File: src/rtl/boot_pkg.sv
// Shared types and constants for the instruction-memory boot loader.
// The state enum is also exported through the loader's debug port.
package boot_pkg;

   typedef enum logic [2:0] {
      HDR_LO,
      HDR_HI,
      DATA,
      CSUM,
      RUN,
      ERROR
   } state_t;

   localparam int BYTES_PER_WORD = 4;
   localparam int COUNT_W        = 16;

endpackage

File: src/rtl/byte_to_word.sv
// Little-endian 4-byte assembler: the first byte accepted lands in bits [7:0].
// word_valid pulses combinationally alongside the 4th byte, and word carries the full word in that cycle.
module byte_to_word
   import boot_pkg::*;
(
   input  logic        clk,
   input  logic        reset,
   input  logic        clear,
   input  logic        byte_en,
   input  logic [7:0]  byte_in,
   output logic [31:0] word,
   output logic        word_valid
);

   logic [1:0]  idx;
   logic [23:0] shift;

   always_ff @(posedge clk or negedge reset) begin
      if (!reset) begin
         idx   <= '0;
         shift <= '0;
      end else if (clear) begin
         idx   <= '0;
         shift <= '0;
      end else if (byte_en) begin
         idx   <= idx + 2'd1;
         shift <= {byte_in, shift[23:8]};
      end
   end

   assign word       = {byte_in, shift};
   assign word_valid = byte_en && (idx == 2'(BYTES_PER_WORD - 1));

endmodule

File: src/rtl/imem_boot_loader.sv
// Receives a counted, XOR-checksummed byte image, writes it into instruction memory,
// and holds the CPU in reset until the image is loaded and its checksum verifies.
module imem_boot_loader
   import boot_pkg::*;
#(
   parameter int ADDR_W = 8,
   parameter int DATA_W = 32
) (
   input  logic              clk,
   input  logic              reset,
   input  logic              in_valid,
   input  logic [7:0]        in_data,
   output logic              in_ready,
   input  logic              reload,
   output logic              imem_we,
   output logic [ADDR_W-1:0] imem_addr,
   output logic [DATA_W-1:0] imem_wdata,
   output logic              cpu_reset,
   output logic              load_done,
   output logic              load_err,
   output logic [2:0]        dbg_state
);

   localparam logic [COUNT_W:0] CAP = (COUNT_W + 1)'(2 ** ADDR_W);

   state_t             state;
   logic               live;
   logic [COUNT_W-1:0] count;
   logic [COUNT_W-1:0] widx;
   logic [7:0]         acc;
   logic               accept;
   logic               reload_go;
   logic [COUNT_W-1:0] full_count;
   logic [31:0]        word;
   logic               word_valid;

   // Handshake: a byte transfers on a rising edge where in_valid && in_ready; the source may hold
   // in_valid low for any number of cycles. in_ready is low in reset and for the first cycle after release.
   assign in_ready   = live && (state inside {HDR_LO, HDR_HI, DATA, CSUM});
   assign accept     = in_valid && in_ready;
   assign reload_go  = reload && (state inside {RUN, ERROR});
   assign full_count = {in_data, count[7:0]};
   assign dbg_state  = state;

   byte_to_word u_b2w (
      .clk       (clk),
      .reset     (reset),
      .clear     (reload_go),
      .byte_en   (accept && (state == DATA)),
      .byte_in   (in_data),
      .word      (word),
      .word_valid(word_valid)
   );

   always_ff @(posedge clk or negedge reset) begin
      if (!reset) begin
         state      <= HDR_LO;
         live       <= 1'b0;
         count      <= '0;
         widx       <= '0;
         acc        <= '0;
         imem_we    <= 1'b0;
         imem_addr  <= '0;
         imem_wdata <= '0;
         cpu_reset  <= 1'b1;
         load_done  <= 1'b0;
         load_err   <= 1'b0;
      end else begin
         live    <= 1'b1;
         imem_we <= 1'b0;
         if (accept && (state != CSUM))
            acc <= acc ^ in_data;
         case (state)
            HDR_LO: if (accept) begin
               count[7:0] <= in_data;
               state      <= HDR_HI;
            end
            HDR_HI: if (accept) begin
               count[15:8] <= in_data;
               // The capacity test is made before any write, so an oversized image leaves memory untouched.
               if ({1'b0, full_count} > CAP) begin
                  state    <= ERROR;
                  load_err <= 1'b1;
               end else if (full_count == '0) begin
                  state <= CSUM;
               end else begin
                  state <= DATA;
               end
            end
            DATA: if (word_valid) begin
               imem_we    <= 1'b1;
               imem_addr  <= widx[ADDR_W-1:0];
               imem_wdata <= DATA_W'(word);
               widx       <= widx + 1'b1;
               if (widx + 1'b1 == count)
                  state <= CSUM;
            end
            CSUM: if (accept) begin
               if (in_data == acc) begin
                  state     <= RUN;
                  cpu_reset <= 1'b0;
                  load_done <= 1'b1;
               end else begin
                  state    <= ERROR;
                  load_err <= 1'b1;
               end
            end
            RUN, ERROR: if (reload_go) begin
               state     <= HDR_LO;
               count     <= '0;
               widx      <= '0;
               acc       <= '0;
               cpu_reset <= 1'b1;
               load_done <= 1'b0;
               load_err  <= 1'b0;
            end
            default: state <= HDR_LO;
         endcase
      end
   end

endmodule

File: config.mk
export PLATFORM = ihp-sg13g2
export DESIGN_NAME = imem_boot_loader
export DESIGN_NICKNAME = d
export VERILOG_FILES = /design/src/rtl/boot_pkg.sv /design/src/rtl/byte_to_word.sv /design/src/rtl/imem_boot_loader.sv
export SDC_FILE = /design/constraint.sdc
export NUM_CORES = 1
export LEC_CHECK = 0
export ABC_AREA = 0
export BUFFER_PORTS_ARGS = -buffer_cell sg13g2_buf_2
export CAP_MARGIN = 20
export CORE_MARGIN = 35
export CORE_UTILIZATION = 59
export DETAILED_ROUTE_END_ITERATION = 16
export GPL_ROUTABILITY_DRIVEN = 0
export MAX_ROUTING_LAYER = Metal4
export PLACE_DENSITY = 0.82
export SLEW_MARGIN = 15
export SYNTH_ARGS = -nofsm -noshare
export SYNTH_HDL_FRONTEND = slang
export SYNTH_SLANG_ARGS = --single-unit
File: constraint.sdc
create_clock -name clk -period 1.8 [get_ports clk]
set_input_delay 0.18 -clock clk [delete_from_list [all_inputs] [get_ports clk]]
set_output_delay 0.18 -clock clk [all_outputs]
set_load 0.03 [all_outputs]
==> flow_summary.toml, run 1 <==
[outcome]
outcome = "finished with violations"
failing_checks = "fanout limit"

[timing]
worst_slew_pin_slew_ns = 0.353
clock-skew-final_ns = 0.0128
fin_setup_tns_ns = 0
finalSetupViolations = 0
relSlewSlack_pct = 85.9
fmaxAchievable_mhz = 605
whs_ns = 0.0429
finalHoldViolCount = 0
final_period_minus_worst_setup_slack_ns = 1.65
final_max_slew_viol_count = 0
final.setup.worst_slack_ns = 0.148
grt_setup_unrepaired = "false"
min_period_over_period_pct = 91.8
drv_fanout = 1

[detailed_routing]
final_antenna_net_count = 0
vias_per_cell = 6.31
wl_um = 20000
wire_per_inst_um = 27.7
dr.first_iter.drc_count = 366
firstDrtPassIters = 5
route.detailed.drc = 0
routed-via-count = 4554

[clock_tree]
clock_tree.root_cell = "buf_4"
cts.path.max_buffers = 3
cts.repair.resized = 0
clock_tree.htree_level_count = 5
worst_skew_pair.late_latency_ns = 0.43
worst_setup_hold_path_clk_slew_ns = 0.04
number_of_buffers_created_by_cts = 49
cts_num_sinks = 114
cts_tree = "built"

[synthesis]
syn_area_per_cell_um2 = 17.9
synthDistinctLibCells = 35
syn_nets = 585
ys.flop_type = "dfrbpq_1"
synth.area.top_cells = "dfrbpq_1 54%, o21ai_1 7.4%, nand2_1 7.2%"
syn_area_um2 = 10300
yosysTopAreaCell = "dfrbpq_1"
post-synth-top-count-cell = "dfrbpq_1"
yosysTopAreaCellShare_pct = 54.5
synthesis_stage_register_bit_count = 114
number_of_warnings_printed_during_yosys_synthesis = 1
syn_inst = 573
ys_top_cells_by_count = "114 x dfrbpq_1, 101 x nand2_1, 84 x o21ai_1"
synth.yosys.seq_area_share_pct = 54.5

[critical_path]
crit_path_end_kind = "register"
worst-endpoint-arrival_ns = 1.94
timing.critical_path.required_ns = 2.09
startpoint_type = "register"
worstSetupPathType = "reg2reg"
worst-path-max-fanout = 8

[place]
detailed_place_hpwl_um = 14600
port_buffers = 59
place_area_um2 = 10700
place.detailed.instances = 647
placement.setup.worst_slack_ns = 0.196

[global_route]
grt_overflow_total = 0
first_global_vias = 4539
pin_count_of_the_biggest_net_entering_global_routing = 17
first_pass_grt_wire_length_um = 30900
grt_antenna_before_repair = 0
groute.usage.overall_pct = 8.85

[pwr]
max-vdd-ir-drop_mv = 5.77
power_switching_share_pct = 20.7
power_report.internal_total_mw = 5.54
power.leakage_nw = 399
totalPowerFinal_mw = 6.99
relative_contribution_of_sequential_cells_to_total_power_pct = 57.0
power_frac_clock_pct = 30.6
powerDensity_nw_per_um2 = 594
share_comb_of_total_power_pct = 12.4
total_switching_power_mw = 1.45

[finish]
share_of_post_route_cells_with_drive_strength_above_1_pct = 16.8
nets = 722
areaGrowthSynthToFinish_pct = 14.7
finish.utilization_pct = 69.6
fin_cells = 722
antennaDiodeCount = 0
fill_cells = 757
final_cell_area_um2 = 11800

[die]
tap-cell-count = 0
floorplan.rows = 34
initial_core_util_pct = 60.6
dieHeight_um = 202
design.portCount = 60
die_area_um2 = 40700
chip_width_um = 202
fp.coreArea_um2 = 16900

[worst_hold_path]
min_path_type = "in2reg"

[flow_run]
max-cap-violations = 0
[flip-flops by register name, summed over array words and instances (netlist names)]
register and count:
imem_wdata 32, u_b2w.shift 24, count 16, widx 16, acc 8, imem_addr 8
dbg_state 3, u_b2w.idx 2, cpu_reset 1, imem_we 1, live 1, load_done 1
load_err 1
[worst paths after layout]
| kind | start | cells after the start | end | slack, ns |
|---|---|---|---|---|
| setup reg to reg | widx[2] | 6 | dbg_state[0] | 0.15 |
| setup / recovery | widx[2] | 6 | dbg_state[0] | 0.15 |
| hold reg to reg | imem_addr[5] | 2 | imem_addr[5] | 0.29 |
| min in group asynchronous | reset | 2 | load_done | 0.17 |
| max in group asynchronous | reset | 4 | imem_wdata[1] | 1.20 |
| hold / removal | in_valid | 5 | dbg_state[1] | 0.04 |
[power by group through the flow]
stage                     combinational (mW)  sequential [mW]  clock [mW]
final                                  0.864             3.99        2.14
after global routing                   0.946             4.01        2.29
after CTS                              0.852             3.98        2.15
after detailed placement               0.831             4.02           0
after global placement                 0.794             4.00           0
after floorplan                        0.595             3.99           0
[timing repair]
item | 4_1_cts | 5_1_grt
setup buffers | 0 | 3
setup endpoints to repair | 0 | 1
endpoints found under the hold margin | 14 | 1
hold buffers | 8 | 1
[critical path, cell delays in order, from the launching register on]
cell and delay, ns:
dfrbpq_1 0.28, nand4_1 0.29, nor4_2 0.32, mux2_1 0.25, nor4_2 0.14, nand4_1 0.14
o21ai_1 0.11
[cells in the final DEF, fill, tap and decap left out, drive strengths merged]
master       count
nor2b           11
dlygate4sd3      9
a21o             4
and2             5
mux2            34
o21ai           84
a22oi            3
nor3            10
nand3           23
or2              3
nand2          102
nor4             9
inv             33
nor2            26
a221oi           1
and4             2
tiehi            1
nand3b           3
nand4            9
dfrbpq         114
a21oi           20
and3             1
buf            175
nand2b           5
xnor2           22
xor2            13
[cell families (layout without fill, tap and decap cells)]
kind of cell | Yosys count | in the layout | share of synthesized area [%]
simple gates | 209 | 209 | 17.5
buf+inv | 68 | 217 | 6.87
xor+xnor | 35 | 35 | 4.96
other cells | 1 | 1 | 0.0708
flops | 114 | 114 | 54.5
mux | 34 | 34 | 6.02
compound gates | 112 | 112 | 10.2
[layer usage]
metal,vias up,GRT usage [%],wire length [µm]
Metal5,-,-,0
Metal2,2102,15.9,10400
Metal1,2309,-,-
Metal3,143,10.3,8920
Metal4,0,0.0420,700
[cell type report]
| cell class | instances | area [µm²] | area share, % |
|---|---|---|---|
| flip-flops and latches | 114 | 5580 | 47.5 |
| multi-input cells | 390 | 3960 | 33.6 |
| repair buffers | 135 | 1180 | 10.0 |
| clock buffers | 49 | 856 | 7.28 |
| inverters | 19 | 105 | 0.895 |
| clock inverters | 14 | 76.2 | 0.648 |
| tie cells | 1 | 7.26 | 0.0617 |
(Power assumes the default switching activity.)
==> run 2: changes to the inputs <==
--- a/config.mk
+++ b/config.mk
@@ -6,15 +6,16 @@
 export NUM_CORES = 1
 export LEC_CHECK = 0
 export ABC_AREA = 0
-export BUFFER_PORTS_ARGS = -buffer_cell sg13g2_buf_2
 export CAP_MARGIN = 20
 export CORE_MARGIN = 35
-export CORE_UTILIZATION = 59
+export CORE_UTILIZATION = 62
 export DETAILED_ROUTE_END_ITERATION = 16
+export DONT_BUFFER_PORTS = 1
 export GPL_ROUTABILITY_DRIVEN = 0
 export MAX_ROUTING_LAYER = Metal4
 export PLACE_DENSITY = 0.82
-export SLEW_MARGIN = 15
+export SKIP_LAST_GASP = 1
+export SLEW_MARGIN = 40
 export SYNTH_ARGS = -nofsm -noshare
 export SYNTH_HDL_FRONTEND = slang
 export SYNTH_SLANG_ARGS = --single-unit
==> run 2 against run 1 <==
Effect of this change:
- the run still ends with fanout limit unresolved
- setup slack gained 0.094 ns
- sequential share of layout area up 2.5 points
- largest power group unchanged
- critical endpoint unchanged
- design area decreased by 5.0%
- power shrank 0.76%
- non-clock buffer count shrank 77
- register-to-register slack gained 0.09 ns
- critical path depth did not move
- first-iteration DRC count down 18%
- worst hold slack worse by 0.0050 ns
- combinational power shrank 8.1%
- core utilization up 0.28 points
- clock skew grew 0.00051 ns
==> flow_summary.toml, run 2 (synthesized netlist as in run 1, its figures left out) <==
[timing]
fin_setup_tns_ns = 0
relSlewSlack_pct = 64.0
min_period_over_period_pct = 86.5
clock-skew-final_ns = 0.0133
grt_setup_unrepaired = "false"
finalSetupViolations = 0
fmaxAchievable_mhz = 642
whs_ns = 0.0379
finalHoldViolCount = 0
final_max_slew_viol_count = 0
drv_fanout = 3
worst_slew_pin_slew_ns = 0.902
final_period_minus_worst_setup_slack_ns = 1.56

[critical_path]
worstSetupPathType = "reg2reg"
crit_path_end_kind = "register"
timing.critical_path.slowest_cell_delay_ns = 0.30
timing.critical_path.required_ns = 2.09
startpoint_type = "register"
cpMaxStageDelayCell = "nand3_1"
critical_path.cell_chain = "nand3_1 > nor4_2 > mux2_1 > nor4_2 > nand4_1 > o21ai_1"
critical_path.most_common_cell = "nor4_2"
worst-path-max-fanout = 6
worst-endpoint-arrival_ns = 1.85
ff2ff_setup_slack_ns = 0.24

[pwr]
power.leakage_nw = 370
powerDensity_nw_per_um2 = 621
max-vdd-ir-drop_mv = 5.29

[clock_tree]
clock_tree.root_cell = "buf_4"
cts_num_sinks = 114
worst_setup_hold_path_clk_slew_ns = 0.04
postCtsSetupRepairBufs = 0
cts_tree = "built"
worst_skew_pair.late_latency_ns = 0.42
cts.path.max_buffers = 3
clock_tree.htree_level_count = 5
number_of_buffers_created_by_cts = 49

[global_route]
first_pass_grt_wire_length_um = 29500
grt_antenna_before_repair = 0
groute.usage.overall_pct = 8.86
grt_overflow_total = 0
pin_count_of_the_biggest_net_entering_global_routing = 115
first_global_vias = 4190

[finish]
mostFrequentLayoutCells = "114 x dfrbpq_1, 101 x nand2_1, 84 x o21ai_1"
antennaDiodeCount = 0
largest-register = "imem_wdata"
layout.cells.most_common = "dfrbpq_1"
fin_cells = 645
finish.utilization_pct = 69.9
areaGrowthSynthToFinish_pct = 8.96
nets = 645
share_of_post_route_cells_with_drive_strength_above_1_pct = 9.61
largest_register_ff_count = 32
layout_top_registers = "imem_wdata x32, u_b2w.shift x24"
fill_cells = 718
seqCellArea_um2 = 5580
multi_input_area_um2 = 3960

[place]
port_buffers = 0
detailed_place_hpwl_um = 13200
place.detailed.instances = 569

[detailed_routing]
final_antenna_net_count = 0
firstDrtPassIters = 4
wl_um = 19100
route.detailed.drc = 0
vias_per_cell = 6.58
wire_per_inst_um = 29.6
routed-via-count = 4246
dr.first_iter.drc_count = 300

[die]
dieHeight_um = 199
floorplan.rows = 33
tap-cell-count = 0
fp.coreArea_um2 = 16000
design.portCount = 60
chip_width_um = 199
initial_core_util_pct = 64.1
die_area_um2 = 39400

[outcome]
outcome = "finished with violations"
failing_checks = "fanout limit"

[flow_run]
max-cap-violations = 0

[worst_hold_path]
min_path_type = "in2async"
-- run 2: cell types whose count changed in the layout (fill, tap and decap cells not counted), sizes merged --
cell,previous run,this run
dlygate4sd3,9,12
buf,175,95
-- run 2: path summary, 6_finish.rpt --
kind | from | to | cells after the start
setup / recovery | widx[6] | dbg_state[0] | 6
hold / removal | reset | dbg_state[2] | 1
setup reg to reg | widx[6] | dbg_state[0] | 6
hold reg to reg | u_b2w.shift[1] | u_b2w.shift[1] | 2
max in group asynchronous | reset | imem_wdata[14] | 1
min in group clk | in_valid | count[7] | 4
-- run 2: cell type report --
type	instances	area share, %
tie cells	1	0.0650
flip-flops and latches	114	50.0
clock buffers	49	7.67
clock inverters	14	0.682
multi-input cells	390	35.4
inverters	19	0.942
repair buffers	58	5.23
-- run 2: timing repair --
| item | in CTS | in global routing |
|---|---|---|
| hold buffers | 11 | 2 |
| gates resized for setup | 0 | 0 |
| hold endpoints to repair | 140 | 33 |
-- run 2: power by group --
part	internal, mW	total (mW)	switching, mW
registers	3.82	4.01	0.192
logic	0.359	0.794	0.435
clock network	1.34	2.13	0.792
-- run 2: worst max-delay path: cells and delay by family (launching register included) --
family	cells	cell delay, ns
AO/OA/AOI/OAI	1	0.10
flip-flops	1	0.26
multiplexers	1	0.24
AND/OR/NAND/NOR	4	0.84
-- run 2: routing by layer --
layer	vias to the layer above	share of wire [%]	track usage (%)	wire, µm
Metal1	2149	-	-	-
Metal2	1987	54	16.5	10300
Metal5	-	0	-	0
Metal3	110	43	9.81	8200
Metal4	0	3.2	0	609
-- run 2: stage by stage --
| step | setup slack [ns] | power [mW] | cell area (µm²) |
|---|---|---|---|
| 2_1_floorplan | 0.499 | 4.59 | 10300 |
| 3_3_place_gp | 0.349 | 4.69 | 10000 |
| 3_5_place_dp | 0.275 | 4.75 | 10000 |
| 4_1_cts | 0.265 | 6.89 | 11100 |
| 5_1_grt | 0.0966 | 7.19 | 11200 |
| 6_report | 0.242 | 6.93 | 11200 |
==> run 3: changes to the inputs <==
--- a/config.mk
+++ b/config.mk
@@ -7,6 +7,7 @@
 export LEC_CHECK = 0
 export ABC_AREA = 0
 export CAP_MARGIN = 20
+export CORE_ASPECT_RATIO = 1.5
 export CORE_MARGIN = 35
 export CORE_UTILIZATION = 62
 export DETAILED_ROUTE_END_ITERATION = 16
==> run 3 against run 2 <==
Effect of this change:
- the run ends with hold timing, fanout limit unresolved
- critical endpoint is now widx[12]
- largest power group unchanged
- non-clock buffer count rose by 2
- combinational power is 2.5% lower
- design area up 5.5%
==> flow_summary.toml, run 3 (synthesized netlist as in run 1, its figures left out) <==
[pwr]
power.leakage_nw = 359
power_switching_share_pct = 19.3
share_comb_of_total_power_pct = 9.1
total_switching_power_mw = 1.64
power_report.internal_total_mw = 6.83
max-vdd-ir-drop_mv = 9.45
power_frac_clock_pct = 43.4
relative_contribution_of_sequential_cells_to_total_power_pct = 47.4
totalPowerFinal_mw = 8.47
powerDensity_nw_per_um2 = 719

[global_route]
grt_use_metal4_pct = 0.121
grt_overflow_total = 0
grt_most_used_layer = "Metal2"
metal2_usage_pct = 19.6
first_global_vias = 4300
groute.usage.overall_pct = 9.42
grt_antenna_before_repair = 0
first_pass_grt_wire_length_um = 31100
grt_use_metal3_pct = 8.76
pin_count_of_the_biggest_net_entering_global_routing = 82

[timing]
finalSetupViolations = 0
drv_fanout = 1
relSlewSlack_pct = 85.0
grt_setup_unrepaired = "false"
whs_ns = -0.0560
fin_setup_tns_ns = 0
final_max_slew_viol_count = 0
finalHoldViolCount = 78
worst_slew_pin_slew_ns = 0.376
min_period_over_period_pct = 87.1
fmaxAchievable_mhz = 638
clock-skew-final_ns = 0.00658
final.setup.worst_slack_ns = 0.233
final_period_minus_worst_setup_slack_ns = 1.57

[finish]
nets = 647
finish.utilization_pct = 74.4
layout.cells.most_common = "dfrbpq_1"
mostFrequentLayoutCells = "114 x dfrbpq_1, 101 x nand2_1, 84 x o21ai_1"
layout_top_registers = "imem_wdata x32, u_b2w.shift x24"
areaGrowthSynthToFinish_pct = 14.9
share_of_post_route_cells_with_drive_strength_above_1_pct = 9.43
antennaDiodeCount = 0
fin_cells = 647
final_cell_area_um2 = 11800
largest_register_ff_count = 32
largest-register = "imem_wdata"

[place]
placement.setup.worst_slack_ns = 0.264
place.detailed.instances = 568
place_area_um2 = 9970
detailed_place_hpwl_um = 13600
port_buffers = 0

[detailed_routing]
wl_metal3_um = 7660
final_antenna_net_count = 0
sum_of_routed_wire_segments_on_metal2_um = 11400
dr.first_iter.drc_count = 293
vias_per_cell = 6.97
routed-wl-metal4_um = 1270
routed-via-count = 4509
route.detailed.drc = 0
wire_per_inst_um = 31.5
wl_um = 20400
firstDrtPassIters = 4

[critical_path]
worstSetupPathType = "reg2reg"
timing.critical_path.slowest_cell_delay_ns = 0.29
worst-endpoint-arrival_ns = 1.80
startpoint_type = "register"
timing.critical_path.required_ns = 2.04
crit_path_end_kind = "register"
path_buf_inv = 2
cpMaxStageDelayCell = "buf_1"
critical_path.cell_chain = "buf_1 > nand2_1 > nor2_2 > nor2_2 > buf_1 > o21ai_1 > o21ai_1"
worst-path-max-fanout = 8
worst_path_dominant_cell_family = "simple AND/OR/NAND/NOR gates"

[die]
initial_core_util_pct = 64.8
dieHeight_um = 227
floorplan.rows = 40
die_area_um2 = 39800
chip_width_um = 175
tap-cell-count = 0
fp.coreArea_um2 = 15800
design.portCount = 60

[clock_tree]
number_of_buffers_created_by_cts = 49
worst_skew_pair.late_latency_ns = 0.37
clock_tree.htree_level_count = 5
postCtsSetupRepairBufs = 0
clock_tree.root_cell = "buf_8"
cts.repair.resized = 0
cts_num_sinks = 114
worst_setup_hold_path_clk_slew_ns = 0.02
cts.path.max_buffers = 3
cts_tree = "built"

[outcome]
outcome = "finished with violations"
failing_checks = "hold timing, fanout limit"

[flow_run]
max-cap-violations = 0

[worst_hold_path]
min_path_type = "in2async"
-- run 3: changes by cell type in the layout (fill, tap and decap cells not counted) --
cell | previous run | this run
buf_4 | 33 | 0
buf_1 | 44 | 47
buf_8 | 17 | 33
buf_16 | 1 | 16
buf_2 | 0 | 1
-- run 3: timing repair --
action / 4_1_cts / 5_1_grt
endpoints found under the hold margin: 67 / 1
hold buffers: 11 / 1
setup endpoints to repair: 0 / 0
-- run 3: metal layers --
layer	up-vias	share of wire [%]
Metal1	2164	-
Metal2	2136	56
Metal3	209	38
Metal4	0	6.3
Metal5	-	0
-- run 3: power groups by stage --
stage               sequential (mW)  clock [mW]  combinational [mW]
detailed placement             4.04           0               0.712
global placement               4.02           0               0.681
floorplan                      3.99           0               0.595
finish                         4.01        3.68               0.774
global route                   4.04        3.82               0.845
CTS                            4.02        3.68               0.757
-- run 3: worst paths after layout --
kind | start | end | slack (ns) | cells after the start
worst max-delay path | dbg_state[2] | widx[12] | 0.23 | 7
worst min-delay path | reset | u_b2w.shift[3] | -0.06 | 0
worst max register to register | dbg_state[2] | widx[12] | 0.23 | 7
worst min register to register | count[11] | count[11] | 0.29 | 2
max in group asynchronous | reset | imem_wdata[2] | 1.03 | 3
min in group clk | in_valid | dbg_state[1] | 0.02 | 4
-- run 3: worst register-to-register path: cells and delay by family, from the launching register on --
| family | cells | stage delay [ns] |
|---|---|---|
| compound gates | 2 | 0.21 |
| buf+inv | 2 | 0.46 |
| flops | 1 | 0.23 |
| simple gates | 3 | 0.55 |
-- run 3: layout make-up --
type,count,area [µm²]
inverter,19,105
sequential,114,5580
timing repair buffer,60,546
fill,580,4040
multi-input combinational,390,3960
clock inverter,14,76.2
tie,1,7.26
clock buffer,49,1500
